[config.mk]
export PLATFORM = ihp-sg13g2
export DESIGN_NAME = second_game_obstacle_field
export DESIGN_NICKNAME = d
export VERILOG_FILES = /design/src/rtl/second_game_obstacle_field.sv
export SDC_FILE = /design/constraint.sdc
export NUM_CORES = 1
export LEC_CHECK = 0
export ABC_AREA = 1
export BUFFER_PORTS_ARGS = -buffer_cell sg13g2_buf_1
export CAP_MARGIN = 20
export CORE_MARGIN = 18
export CORE_UTILIZATION = 60
export CTS_CLUSTER_SIZE = 8
export DETAILED_ROUTE_END_ITERATION = 16
export GPL_TIMING_DRIVEN = 1
export HOLD_SLACK_MARGIN = 0.05
export PLACE_DENSITY = 0.82
export SYNTH_ARGS = -nofsm -noshare
export SYNTH_HDL_FRONTEND = slang
export SYNTH_SLANG_ARGS = --single-unit
[constraint.sdc]
create_clock -name i_clk -period 7 [get_ports i_clk]
set_input_delay 0 -clock i_clk [delete_from_list [all_inputs] [get_ports i_clk]]
set_output_delay 0 -clock i_clk [all_outputs]
set_load 0.01 [all_outputs]
[src/rtl/second_game_obstacle_field.sv]
// rtl/second_game_obstacle_field.sv - scrolling obstacle rows with pixel lookup, collision and score
// Rows live in a ring buffer indexed from head; the pixel lookup folds y by the current scroll offset.
module second_game_obstacle_field #(
  parameter int SECOND_GAME_SCREEN_WIDTH  = 400,
  parameter int SECOND_GAME_SCREEN_HEIGHT = 600,
  parameter int SECOND_GAME_PLAYER_SIZE   = 20,
  parameter int NUM_ROWS                  = 4,
  parameter int ROW_PITCH                 = 150,
  parameter int ROW_HEIGHT                = 20,
  parameter int GAP_WIDTH                 = 80,
  parameter int SCROLL_SPEED              = 2,
  localparam int XW = $clog2(SECOND_GAME_SCREEN_WIDTH),
  localparam int YW = $clog2(SECOND_GAME_SCREEN_HEIGHT)
) (
  input  logic          i_clk,
  input  logic          i_rst,
  input  logic          i_frame_tick,
  input  logic          i_restart,
  input  logic          i_disp_enbl,
  input  logic [XW-1:0] i_screen_x,
  input  logic [YW-1:0] i_screen_y,
  input  logic [XW-1:0] i_player_x,
  output logic          o_is_obstacle,
  output logic          o_collision,
  output logic [15:0]   o_score
);

  localparam int HW  = (NUM_ROWS > 1) ? $clog2(NUM_ROWS) : 1;
  localparam int OW  = $clog2(ROW_PITCH);
  localparam int YW1 = YW + 1;
  localparam int OW1 = OW + 1;
  localparam int HW1 = HW + 1;
  localparam int CW  = ((XW > 9) ? XW : 9) + 1;

  localparam logic [YW1-1:0]    C_HEIGHT = YW1'(SECOND_GAME_SCREEN_HEIGHT);
  localparam logic [YW1-1:0]    C_ROW_H  = YW1'(ROW_HEIGHT);
  localparam logic [OW1-1:0]    C_PITCH  = OW1'(ROW_PITCH);
  localparam logic [OW1-1:0]    C_SPEED  = OW1'(SCROLL_SPEED);
  localparam logic [8:0]        C_SPAN   = 9'(SECOND_GAME_SCREEN_WIDTH - GAP_WIDTH);
  localparam logic [CW-1:0]     C_GAP_W  = CW'(GAP_WIDTH);
  localparam logic [HW1-1:0]    C_NROWS  = HW1'(NUM_ROWS);
  localparam logic [HW-1:0]     C_LAST   = HW'(NUM_ROWS - 1);
  localparam logic signed [10:0] C_SIZE  = 11'(SECOND_GAME_PLAYER_SIZE);
  localparam logic signed [10:0] C_Y_LO  = 11'(SECOND_GAME_PLAYER_SIZE / 2 - SECOND_GAME_PLAYER_SIZE);
  localparam logic signed [10:0] C_Y_HI  = 11'(SECOND_GAME_PLAYER_SIZE / 2 + SECOND_GAME_PLAYER_SIZE);

  logic [OW-1:0]       r_offset;
  logic [HW-1:0]       r_head;
  logic [NUM_ROWS-1:0] r_valid;
  logic [8:0]          r_gap [NUM_ROWS];
  logic [15:0]         r_lfsr;
  logic                r_collision;
  logic [15:0]         r_score;

  logic                w_lfsr_fb;
  logic [8:0]          w_g;
  logic [8:0]          w_gap_new;
  logic [YW1-1:0]      w_y_sum;
  logic [YW1-1:0]      w_y_rel;
  logic [YW1-1:0]      w_within;
  logic [HW-1:0]       w_slot;
  logic [HW1-1:0]      w_idx_sum;
  logic [HW-1:0]       w_idx;
  logic                w_row_valid;
  logic [8:0]          w_gap_sel;
  logic [CW-1:0]       w_x;
  logic [CW-1:0]       w_gap_lo;
  logic [CW-1:0]       w_gap_hi;
  logic                w_outside_gap;
  logic                w_in_row;
  logic signed [10:0]  w_px;
  logic signed [10:0]  w_sx;
  logic signed [10:0]  w_sy;
  logic                w_hit;
  logic [OW1-1:0]      w_n;
  logic                w_wrap;
  logic [HW-1:0]       w_head_next;

  assign w_lfsr_fb = r_lfsr[0] ^ r_lfsr[2] ^ r_lfsr[3] ^ r_lfsr[5];

  // Fold the 9-bit LFSR sample into the legal gap range with a single subtract.
  assign w_g       = r_lfsr[8:0];
  assign w_gap_new = (w_g > C_SPAN) ? (w_g - C_SPAN) : w_g;

  assign w_y_sum = YW1'(i_screen_y) + YW1'(r_offset);
  assign w_y_rel = (w_y_sum >= C_HEIGHT) ? (w_y_sum - C_HEIGHT) : w_y_sum;

  always_comb begin
    w_slot   = '0;
    w_within = w_y_rel;
    for (int s = 1; s < NUM_ROWS; s++) begin
      if (w_y_rel >= YW1'(s * ROW_PITCH)) begin
        w_slot   = HW'(s);
        w_within = w_y_rel - YW1'(s * ROW_PITCH);
      end
    end
  end

  assign w_idx_sum = HW1'(r_head) + HW1'(w_slot);
  assign w_idx     = (w_idx_sum >= C_NROWS) ? HW'(w_idx_sum - C_NROWS) : HW'(w_idx_sum);

  assign w_row_valid   = r_valid[w_idx];
  assign w_gap_sel     = r_gap[w_idx];
  assign w_x           = CW'(i_screen_x);
  assign w_gap_lo      = CW'(w_gap_sel);
  assign w_gap_hi      = w_gap_lo + C_GAP_W;
  assign w_outside_gap = (w_x < w_gap_lo) || (w_x >= w_gap_hi);
  assign w_in_row      = (w_within < C_ROW_H);
  assign o_is_obstacle = w_row_valid && w_in_row && w_outside_gap;

  // Player box test in signed arithmetic so boxes near the left edge go negative cleanly.
  assign w_px  = 11'(i_player_x);
  assign w_sx  = 11'(i_screen_x);
  assign w_sy  = 11'(i_screen_y);
  assign w_hit = i_disp_enbl && o_is_obstacle
              && (w_sx >= w_px - C_SIZE) && (w_sx <= w_px + C_SIZE)
              && (w_sy >= C_Y_LO) && (w_sy <= C_Y_HI);

  assign w_n         = OW1'(r_offset) + C_SPEED;
  assign w_wrap      = (w_n >= C_PITCH);
  assign w_head_next = (r_head == C_LAST) ? '0 : r_head + 1'b1;

  always_ff @(posedge i_clk) begin
    if (i_rst) begin
      r_offset    <= '0;
      r_head      <= '0;
      r_valid     <= '0;
      r_lfsr      <= 16'hACE1;
      r_collision <= 1'b0;
      r_score     <= '0;
    end else begin
      r_lfsr <= {w_lfsr_fb, r_lfsr[15:1]};
      if (i_restart) begin
        r_offset    <= '0;
        r_head      <= '0;
        r_valid     <= '0;
        r_collision <= 1'b0;
        r_score     <= '0;
      end else begin
        if (w_hit) begin
          r_collision <= 1'b1;
        end
        if (i_frame_tick && !r_collision) begin
          if (!w_wrap) begin
            r_offset <= OW'(w_n);
          end else begin
            // The slot being written becomes the bottom row as head advances past it.
            r_offset        <= OW'(w_n - C_PITCH);
            r_valid[r_head] <= 1'b1;
            r_gap[r_head]   <= w_gap_new;
            r_head          <= w_head_next;
            if (r_score != 16'hFFFF) begin
              r_score <= r_score + 16'd1;
            end
          end
        end
      end
    end
  end

  assign o_collision = r_collision;
  assign o_score     = r_score;

endmodule

==> metrics, run 1 <==
Critical-path top delay cell=dfrbpq_1; Ys Warns=1; Tap Cells=0; total gr overflow=0; Top FF cell, synth=dfrbpq_1; CTS tree=done; Slew Viols, Final=0; Final ANT Viol Nets=0; Worst Hold Class=primary input to register; required time of the critical path=7.00 ns; initial antenna violation count=0; Placed Area=10400 um2; top cells by area, synth=dfrbpq_1 (42%), nand2_1 (10%), nor2_1 (5.7%); Layout Utilization=0.696; postcts setup bufs=0; delay of the slowest cell on the worst path=0.27 ns; crit share post-route=0.570; Final Hold Vio Count=0; IO buf count=50; Crit. End Element=primary output; Synth Instances=722; # IOs=51; row count=33; layout cell share with drive strength beyond 1=0.0914; placed cell count=852; achievable frequency=251 MHz; CP arrival=3.99 ns; Setup WS pre-CTS=3.27 ns; VDD IR max=3.47 mV; CP delay by family, top=simple AND/OR/NAND/NOR gates; CP Launch Type=register; first-pass GRT wire length=28000 um; sequential area share after synthesis=0.416; Bufs on Longest Clock Path=2; Vias=4877; Netlist Area Pre-Place=9660 um2; failing checks=max-fanout violations; DRC viols=0; H-tree depth=4; power per cell area=102 nW/um2; Worst-Margin Slew=0.470 ns; die area=26500 um2; Root Buffer=buf_4; Bufs and invs on worst path=3; Distinct cells, synth=32; via count of the first global-routing pass=4698; Initial DRC Count=260; Final setup viols=0; critical path class=register to primary output; most frequent cells in the layout=nand2_1 (133), inv_1 (94), dfrbpq_1 (82), tiehi (82), nor2_1 (76); Relative slew margins=0.812; Initial Util=0.614; GRT Util Overall=0.0893; Area Growth Syn to Fin=13.4%; CP max FO=8; most used cell, CP=nand2_2; Lkg Pwr=347 nW; post-CTS resize count=0; RSZ-0062 raised after global routing=no; Clk Latency, worst-skew pair=0.33 ns; largest area contributor in the netlist=dfrbpq_1; non-filler cells, final=886; vias per cell=5.50; Num Clock Sinks=82; die width=163 um; top-area cell type share of the netlist area=0.416; Yosys reg bits=82; core area=15700 um2; Total Routed Length=16900 um; HPWL after DPL=13600 um; WL/cell=19.0 um; clk_skew=0.00468 ns; Reg clk slew, reported paths=0.04 ns; largest net degree at the start of global routing=17; setup tns final=0 ns; # diodes=0; outcome=complete, but fails checks; Fillers=799; min Tclk post-route=3.99 ns; Final nets=907; CTS Buf Count=17; hold buffer count at CTS=3; slack of the critical path=3.01 ns; most common cell after layout, fill and taps aside=nand2_1; routability cong.=0.468; number of max-cap violations=0; Avg Cell Area, Syn=13.4 um2; Fin Hold WS=0.0642 ns; die height=163 um; Tot Pwr=1.12 mW; max-fanout violation count=1; Detailed Routing Iterations Pass 1=4; Finished Cell Area=11000 um2
## worst paths after layout
path	start	endpoint	slack (ns)	cells after the start
hold / removal	i_player_x[7]	o_collision$_SDFFE_PP0P_	0.06	6
setup / recovery	r_offset[1]$_SDFFE_PP0P_	o_is_obstacle	3.01	40
setup reg to reg	r_offset[1]$_SDFFE_PP0P_	o_collision$_SDFFE_PP0P_	3.21	41
hold reg to reg	r_lfsr[10]$_SDFF_PP1_	r_lfsr[9]$_SDFF_PP0_	0.26	1
## state kept, by name, indices dropped and copies added, names as in the netlist
register     flops
o_score         16
r_valid          4
r_gap           36
r_lfsr          16
o_collision      1
r_head           2
r_offset         7
## final cells by class
type                       count  area (um2)  area share
clock buffer                  17         392      0.0358
clock inverter                14        76.2     0.00695
inverter                      84         464      0.0424
multi-input combinational    534        4860       0.443
sequential                    82        4020       0.367
tie                           82         595      0.0543
timing repair buffer          73         557      0.0508
## report_power, final
group          switching, mW  internal, mW
combinational          0.117        0.0634
sequential           0.00389         0.633
clock                  0.126         0.178
## worst min-delay path, stage by stage
cell	delay (ns)
buf_1	0.06
nor2_1	0.05
a22oi_1	0.09
nor2_1	0.05
nand3_1	0.06
a21oi_2	0.05
## routing by layer
metal   vias to the layer above  track usage  wire (um)
Metal5                        -            0          0
Metal4                        0            0        619
Metal2                     2107        0.239       9300
Metal3                      137        0.131       6940
Metal1                     2633            -          -
## cells by family after synthesis
| family | count (synthesis) | share of synthesized area |
|---|---|---|
| other cells | 1 | 0.000751 |
| compound gates | 103 | 0.104 |
| flops | 82 | 0.416 |
| xor+xnor | 29 | 0.0436 |
| simple gates | 402 | 0.355 |
| buf+inv | 105 | 0.0811 |
## Yosys cell counts, types with 13 or more instances
cell,n
o21ai_1,36
inv_1,80
dfrbpq_1,82
nor2_1,76
nand2_1,133
nand3_1,53
nand2b_1,21
nor3_1,25
xnor2_1,16
nand4_1,13
xor2_1,13
nor2b_1,15
a21oi_1,48
nand2_2,46
Note: power is estimated with default switching activity, not from simulation.
==> run 2, diff against run 1 <==
--- a/config.mk
+++ b/config.mk
@@ -5,16 +5,16 @@
 export SDC_FILE = /design/constraint.sdc
 export NUM_CORES = 1
 export LEC_CHECK = 0
-export ABC_AREA = 1
+export ABC_AREA = 0
 export BUFFER_PORTS_ARGS = -buffer_cell sg13g2_buf_1
 export CAP_MARGIN = 20
 export CORE_MARGIN = 18
-export CORE_UTILIZATION = 60
+export CORE_UTILIZATION = 56
 export CTS_CLUSTER_SIZE = 8
 export DETAILED_ROUTE_END_ITERATION = 16
 export GPL_TIMING_DRIVEN = 1
 export HOLD_SLACK_MARGIN = 0.05
-export PLACE_DENSITY = 0.82
+export PLACE_DENSITY = 0.79
 export SYNTH_ARGS = -nofsm -noshare
 export SYNTH_HDL_FRONTEND = slang
 export SYNTH_SLANG_ARGS = --single-unit
==> constraint.sdc (replaced) <==
create_clock -name i_clk -period 3.2 [get_ports i_clk]
set_input_delay 0 -clock i_clk [delete_from_list [all_inputs] [get_ports i_clk]]
set_output_delay 0 -clock i_clk [all_outputs]
set_load 0.01 [all_outputs]
==> metrics, run 2 <==
Lkg Pwr=446 nW (+29%); Metal2 wire length=11900 um (+28%); # IOs=51 (unchanged); Detailed Routing Iterations Pass 1=5 (+1); VDD IR max=5.49 mV (+58%); core area=20000 um2 (+27%); Ys Warns=1 (unchanged); Fin Hold WS=0.0585 ns (-0.00569 ns); most common cell after layout, fill and taps aside=buf_1; delay of the slowest cell on the worst path=0.21 ns (-0.06 ns); slack of the critical path=-0.472 ns (-3.48 ns); Critical-path top delay cell=or4_1; Root Buffer=buf_8; failing checks=max-fanout violations, negative setup slack; Initial DRC Count=378 (+45%); Synth Instances=815 (+13%); Distinct cells, synth=39 (+22%); CP delay by family, top=compound AO/OA/AOI/OAI gates; vias per cell=5.91 (+7.4%); Int Power=2.37 mW (+170%); GRT Util Overall=0.0939 (+0.00464); DR WL Metal3=9260 um (+33%); crit share post-route=1.15; Final setup viols=2 (+2); clock share of power=0.371 (+0.099); largest net degree at the start of global routing=17 (unchanged); HPWL after DPL=17000 um (+24%); DRC viols=0 (unchanged); Fillers=984 (+23%); Clk Latency, worst-skew pair=0.30 ns (-0.03 ns); CTS tree=done; power per cell area=209 nW/um2 (+100%); Final ANT Viol Nets=0 (unchanged); Avg Cell Area, Syn=14.2 um2 (+6.0%); Final nets=1093 (+21%); Netlist Area Pre-Place=11600 um2 (+20%); placed cell count=1002 (+18%); WL/cell=20.9 um (+9.9%); NetSw=0.586 mW (+140%); Finished Cell Area=14100 um2 (+29%); Top FF cell, synth=dfrbpq_1; Num Clock Sinks=82 (unchanged); achievable frequency=272 MHz; Initial Util=0.578 (-0.0358); # diodes=0 (unchanged); first-pass GRT wire length=36200 um (+29%); Bufs on Longest Clock Path=2 (unchanged); non-filler cells, final=1072 (+21%); synth cell count leaders=nor2_1 (100), o21ai_1 (90), dfrbpq_1 (82); Bufs and invs on worst path=9 (+6); top cells by area, synth=dfrbpq_1 (35%), o21ai_1 (7.1%), nor2_1 (6.3%); die height=180 um (+10%); largest area contributor in the netlist=dfrbpq_1; Placed Area=12800 um2 (+23%); Slew Viols, Final=0 (unchanged); layout cell share with drive strength beyond 1=0.0793 (-0.0121); RSZ-0062 raised after global routing=yes; die area=32300 um2 (+22%); min Tclk post-route=3.67 ns; CP Launch Type=register; critical path class=register to primary output; Worst-Margin Slew=0.327 ns (-0.143 ns); CTS Buf Count=17 (unchanged); routability cong.=0.500 (+6.9%); most frequent cell after synthesis=nor2_1; max reg flops=36 (unchanged); Final Hold Vio Count=0 (unchanged); top-area cell type share of the netlist area=0.347 (-0.0682); H-tree depth=4 (unchanged); number of max-cap violations=0 (unchanged); Yosys reg bits=82 (unchanged); Largest Register=r_gap; Setup WS pre-CTS=-0.171 ns (-3.44 ns); most frequent cells in the layout=buf_1 (180), nor2_1 (97), o21ai_1 (90); initial antenna violation count=0 (unchanged); Vias=6338 (+30%); total gr overflow=0 (unchanged); CP max FO=6 (-2); Sequential cell area=4020 um2 (about the same); row count=37 (+12%); R2R Setup Slk=-0.22 ns (-3.43 ns); required time of the critical path=3.20 ns (-3.80 ns); max-fanout violation count=1 (unchanged); area of the multi-input gates=6770 um2 (+39%); CP arrival=3.67 ns (-0.32 ns); IO buf count=50 (unchanged); Area Growth Syn to Fin=22.3%; outcome=complete, but fails checks; Total Routed Length=22400 um (+33%); via count of the first global-routing pass=6108 (+30%); Reg clk slew, reported paths=0.03 ns (about the same); switching part of the total power=0.198 (-0.0221); Comb power frac=0.155 (-0.006); Relative slew margins=0.869 (+0.0570); Highest Signal Layer=Metal5; setup tns final=-0.697 ns (-0.697 ns); Tap Cells=0 (unchanged); die width=180 um (+10%); sequential area share after synthesis=0.347 (-0.0682); Crit. End Element=primary output; WL Metal4=1230 um (+99%); clk_skew=0.0117 ns (+0.00699 ns); Worst Hold Class=primary input to register; Seq pwr share=0.474 (-0.093)
## run 2: cell count changes after synthesis, moves of 14 or more
cell / previous run / this run
a21o_1: 6 / 24
buf_1: 12 / 42
a221oi_1: 2 / 16
and2_1: 0 / 21
mux2_1: 0 / 35
nand2_1: 133 / 55
nand2_2: 46 / 1
nor2_1: 76 / 100
nand3_1: 53 / 27
or2_1: 2 / 29
o21ai_1: 36 / 90
inv_1: 80 / 28
## run 2: power by group through the flow
stage / Sequential [mW] / Combinational, mW / Clock, mW
global route: 1.40 / 0.502 / 1.15
finish: 1.40 / 0.458 / 1.10
CTS: 1.40 / 0.435 / 1.11
detailed placement: 1.41 / 0.396 / 0
global placement: 1.41 / 0.392 / 0
floorplan: 1.41 / 0.301 / 0
## run 2: worst paths after layout
kind	startpoint	to	depth (start not counted)
min	i_restart	r_valid[3]$_SDFFE_PP0P_	3
max reg2reg	r_offset[2]$_SDFFE_PP0P_	o_collision$_SDFFE_PP0P_	26
min reg2reg	r_lfsr[9]$_SDFF_PP0_	r_lfsr[8]$_SDFF_PP0_	1
max	r_offset[2]$_SDFFE_PP0P_	o_is_obstacle	27
## run 2: cell type report
type                    instances  share of cell area
clock buffers                  17              0.0530
clock inverters                14             0.00539
inverters                      28              0.0108
multi-input cells             634               0.479
flip-flops and latches         82               0.284
tie cells                      82              0.0421
repair buffers                215               0.125
## run 2: repair_timing
item / in CTS / in global routing
gates resized for setup: 28 / 9
setup endpoints to repair: 2 / 2
pin swaps: 39 / 29
hold endpoints to repair: 5 / 0
cloned: 0 / 0
hold buffers: 2 / 0
setup buffers: 27 / 12
## run 2: layer usage
metal	GRT usage	vias to the layer above
Metal1	-	3337
Metal2	0.244	2760
Metal3	0.142	236
Metal4	0.00112	5
Metal5	0	-
## run 2: per-stage QoR
| stage | util | power, mW |
|---|---|---|
| final | 0.707 | 2.95 |
| after global routing | 0.707 | 3.05 |
| after CTS | 0.701 | 2.94 |
| after detailed placement | 0.640 | 1.81 |
| after global placement | 0.640 | 1.80 |
| after floorplan | - | 1.71 |
## run 2: kinds of logic (layout without fill, tap and decap cells)
logic type	after synthesis	after routing	synth area share
compound gates	204	204	0.179
xor+xnor	41	41	0.0515
buf+inv	98	274	0.0772
flops	82	82	0.347
mux	42	42	0.0780
other cells	1	82	0.000628
simple gates	347	347	0.266
## run 2: worst min-delay path: stages
cell	delay (ns)
buf_1	0.06
nor2_1	0.11
a21o_1	0.14
==> run 3, diff against run 2 <==
--- a/config.mk
+++ b/config.mk
@@ -8,13 +8,15 @@
 export ABC_AREA = 0
 export BUFFER_PORTS_ARGS = -buffer_cell sg13g2_buf_1
 export CAP_MARGIN = 20
+export CELL_PAD_IN_SITES_DETAIL_PLACEMENT = 0
+export CELL_PAD_IN_SITES_GLOBAL_PLACEMENT = 1
 export CORE_MARGIN = 18
-export CORE_UTILIZATION = 56
+export CORE_UTILIZATION = 52
 export CTS_CLUSTER_SIZE = 8
 export DETAILED_ROUTE_END_ITERATION = 16
 export GPL_TIMING_DRIVEN = 1
 export HOLD_SLACK_MARGIN = 0.05
-export PLACE_DENSITY = 0.79
+export PLACE_DENSITY_LB_ADDON = 0.1
 export SYNTH_ARGS = -nofsm -noshare
 export SYNTH_HDL_FRONTEND = slang
 export SYNTH_SLANG_ARGS = --single-unit
==> constraint.sdc (replaced) <==
create_clock -name i_clk -period 4.56 [get_ports i_clk]
set_input_delay 0 -clock i_clk [delete_from_list [all_inputs] [get_ports i_clk]]
set_output_delay 0 -clock i_clk [all_outputs]
set_load 0.01 [all_outputs]
==> metrics, run 3 (synthesis results as in run 2) <==
outcome=complete, but fails checks; failing checks=max-fanout violations; Int Power=1.61 mW (-32%); vias per cell=6.22 (+5.2%); CP delay by family, top=compound AO/OA/AOI/OAI gates; delay of the slowest cell on the worst path=0.29 ns (+0.08 ns); Final Hold Vio Count=0 (unchanged); most frequent cells in the layout=nor2_1 (100), buf_1 (91), o21ai_1 (90); WL/cell=22.6 um (+8.1%); Critical-path top delay cell=xnor2_1; Lkg Pwr=621 nW (+39%); Clk Latency, worst-skew pair=0.30 ns (about the same); slack of the critical path=0.441 ns (+0.913 ns); HPWL after DPL=17400 um (+2.8%); Slew Viols, Final=0 (unchanged); DRC viols=0 (unchanged); # diodes=0 (unchanged); clock share of power=0.384 (+0.013); Fin Hold WS=0.235 ns (+0.177 ns); reg2reg path depth=20 (-23%); die height=185 um (+3.0%); Bufs and invs on worst path=3 (-6); DR WL Metal3=9240 um (-0.23%); die area=34300 um2 (+6.1%); worst hold path depth=4 (+1); VDD IR max=2.21 mV (-60%); initial antenna violation count=0 (unchanged); Placed Area=12000 um2 (-6.1%); CP max FO=8 (+2); GRT Util Overall=0.0859 (-0.00802); WHS Endpoint=o_collision$_SDFFE_PP0P_; row count=39 (+5.4%); core area=21900 um2 (+9.6%); first-pass GRT wire length=35200 um (-2.8%); CTS Buf Count=17 (unchanged); Final setup viols=0 (-2); Num Clock Sinks=82 (unchanged); most common cell after layout, fill and taps aside=nor2_1; Worst Hold Class=primary input to register; Finished Cell Area=13000 um2 (-8.3%); Reg clk slew, reported paths=0.03 ns (about the same); WL Metal4=1050 um (-15%); max-fanout violation count=1 (unchanged); R2R Setup Slk=0.66 ns (+0.88 ns); RSZ-0062 raised after global routing=no; Initial Util=0.527 (-0.0509); number of max-cap violations=0 (unchanged); Tap Cells=0 (unchanged); Total Routed Length=21600 um (-3.9%); hold path start=i_screen_x[7]; Comb power frac=0.125 (-0.030); via count of the first global-routing pass=5751 (-5.8%); Bufs on Longest Clock Path=2 (unchanged); NetSw=0.387 mW (-34%); max reg flops=36 (unchanged); Initial DRC Count=430 (+14%); Largest Register=r_gap; Worst-Margin Slew=0.401 ns (+0.0733 ns); Seq pwr share=0.491 (+0.017); Worst R2R Start=r_offset[4]$_SDFFE_PP0P_; Area Growth Syn to Fin=12.1%; min Tclk post-route=4.12 ns; switching part of the total power=0.194 (-0.00464); Relative slew margins=0.840 (-0.0292); achievable frequency=243 MHz; Crit. End Element=primary output; Metal2 wire length=11300 um (-5.3%); crit-path cells=buf_1 > xnor2_1 > nor4_1 > a221oi_1 > a21o_2 > nand4_1 > and4_1 > o21ai_1 > nand3b_1 > o21ai_1 > xnor2_1 > buf_1 > mux2_1 > nand2b_1 > and4_1 > a21oi_1 > a21o_1 > nor4_2 > a221oi_1 > a221oi_1 > buf_1; die width=185 um (+3.0%); Final ANT Viol Nets=0 (unchanged); required time of the critical path=4.56 ns (+1.36 ns); H-tree depth=4 (unchanged); power per cell area=154 nW/um2 (-26%); Vias=5927 (-6.5%); routability cong.=0.516 (+3.1%); Setup WS pre-CTS=0.526 ns (+0.697 ns); CTS tree=done; setup tns final=0 ns (+0.697 ns); CP Launch Type=register; layout cell share with drive strength beyond 1=0.0325 (-0.0468); Root Buffer=buf_8; Tot Pwr=2.00 mW (-32%); total gr overflow=0 (unchanged); clk_skew=0.00953 ns (-0.00214 ns); RR Endpoint=o_collision$_SDFFE_PP0P_; CP arrival=4.12 ns (+0.45 ns); largest net degree at the start of global routing=17 (unchanged); critical path class=register to primary output; IO buf count=50 (unchanged); Final nets=974 (-11%); crit share post-route=0.903; Detailed Routing Iterations Pass 1=5 (unchanged); # IOs=51 (unchanged)
==> run 3: stage by stage <==
step                cells  utilization
floorplan             896            -
global placement      910        0.548
detailed placement    910        0.548
CTS                   944        0.588
global route          953        0.591
finish                953        0.591
==> run 3: worst max path at each step <==
| stage | from | to | slack (ns) | cells past startpoint |
|---|---|---|---|---|
| after floorplan | r_offset[2]$_SDFFE_PP0P_ | o_collision$_SDFFE_PP0P_ | 1.35 | 25 |
| after global placement | r_offset[1]$_SDFFE_PP0P_ | o_collision$_SDFFE_PP0P_ | 0.72 | 19 |
| after detailed placement | r_offset[1]$_SDFFE_PP0P_ | o_collision$_SDFFE_PP0P_ | 0.53 | 19 |
| after CTS | r_offset[1]$_SDFFE_PP0P_ | o_is_obstacle | 0.25 | 20 |
| after global routing | r_offset[4]$_SDFFE_PP0P_ | o_is_obstacle | 0.04 | 21 |
| final | r_offset[4]$_SDFFE_PP0P_ | o_is_obstacle | 0.44 | 21 |
==> run 3: layout make-up <==
cell class                      count  area (um2)
Fill cell                        1214        8970
Multi-Input combinational cell    634        6640
Timing Repair Buffer               96         728
Clock buffer                       17         749
Sequential cell                    82        4020
Tie cell                           82         595
Inverter                           28         152
Clock inverter                     14        76.2
==> run 3: per-layer routing <==
metal   track usage  share of wire  vias to the layer above
Metal1            -              -                     3097
Metal2        0.220           0.52                     2644
Metal3        0.130           0.43                      186
Metal5            0              0                        -
Metal4      0.00394          0.049                        0
==> run 3: worst reg2reg max path, stage by stage (launching register included) <==
cell	delay [ns]
dfrbpq_1	0.24
buf_1	0.18
xnor2_1	0.20
nor4_1	0.08
a221oi_1	0.13
a21o_2	0.21
nand4_1	0.20
and4_1	0.21
o21ai_1	0.17
nand3b_1	0.12
o21ai_1	0.20
xnor2_1	0.38
buf_1	0.28
nand4_1	0.17
mux2_1	0.15
and4_1	0.14
a21oi_1	0.13
o21ai_1	0.11
a221oi_1	0.18
a221oi_1	0.10
or4_1	0.20
==> run 3: power groups by stage <==
stage	Combinational [mW]	Clock, mW	Sequential [mW]
2_1_floorplan	0.211	0	0.986
3_3_place_gp	0.235	0	0.990
3_5_place_dp	0.241	0	0.990
4_1_cts	0.244	0.781	0.982
5_1_grt	0.276	0.812	0.982
6_report	0.249	0.767	0.982
==> run 3: what timing repair did <==
item                       CTS  global route
setup buffers                0             9
resized for setup            0             0
hold endpoints to repair    12             0
hold buffers                 3             0
setup endpoints to repair    0             1
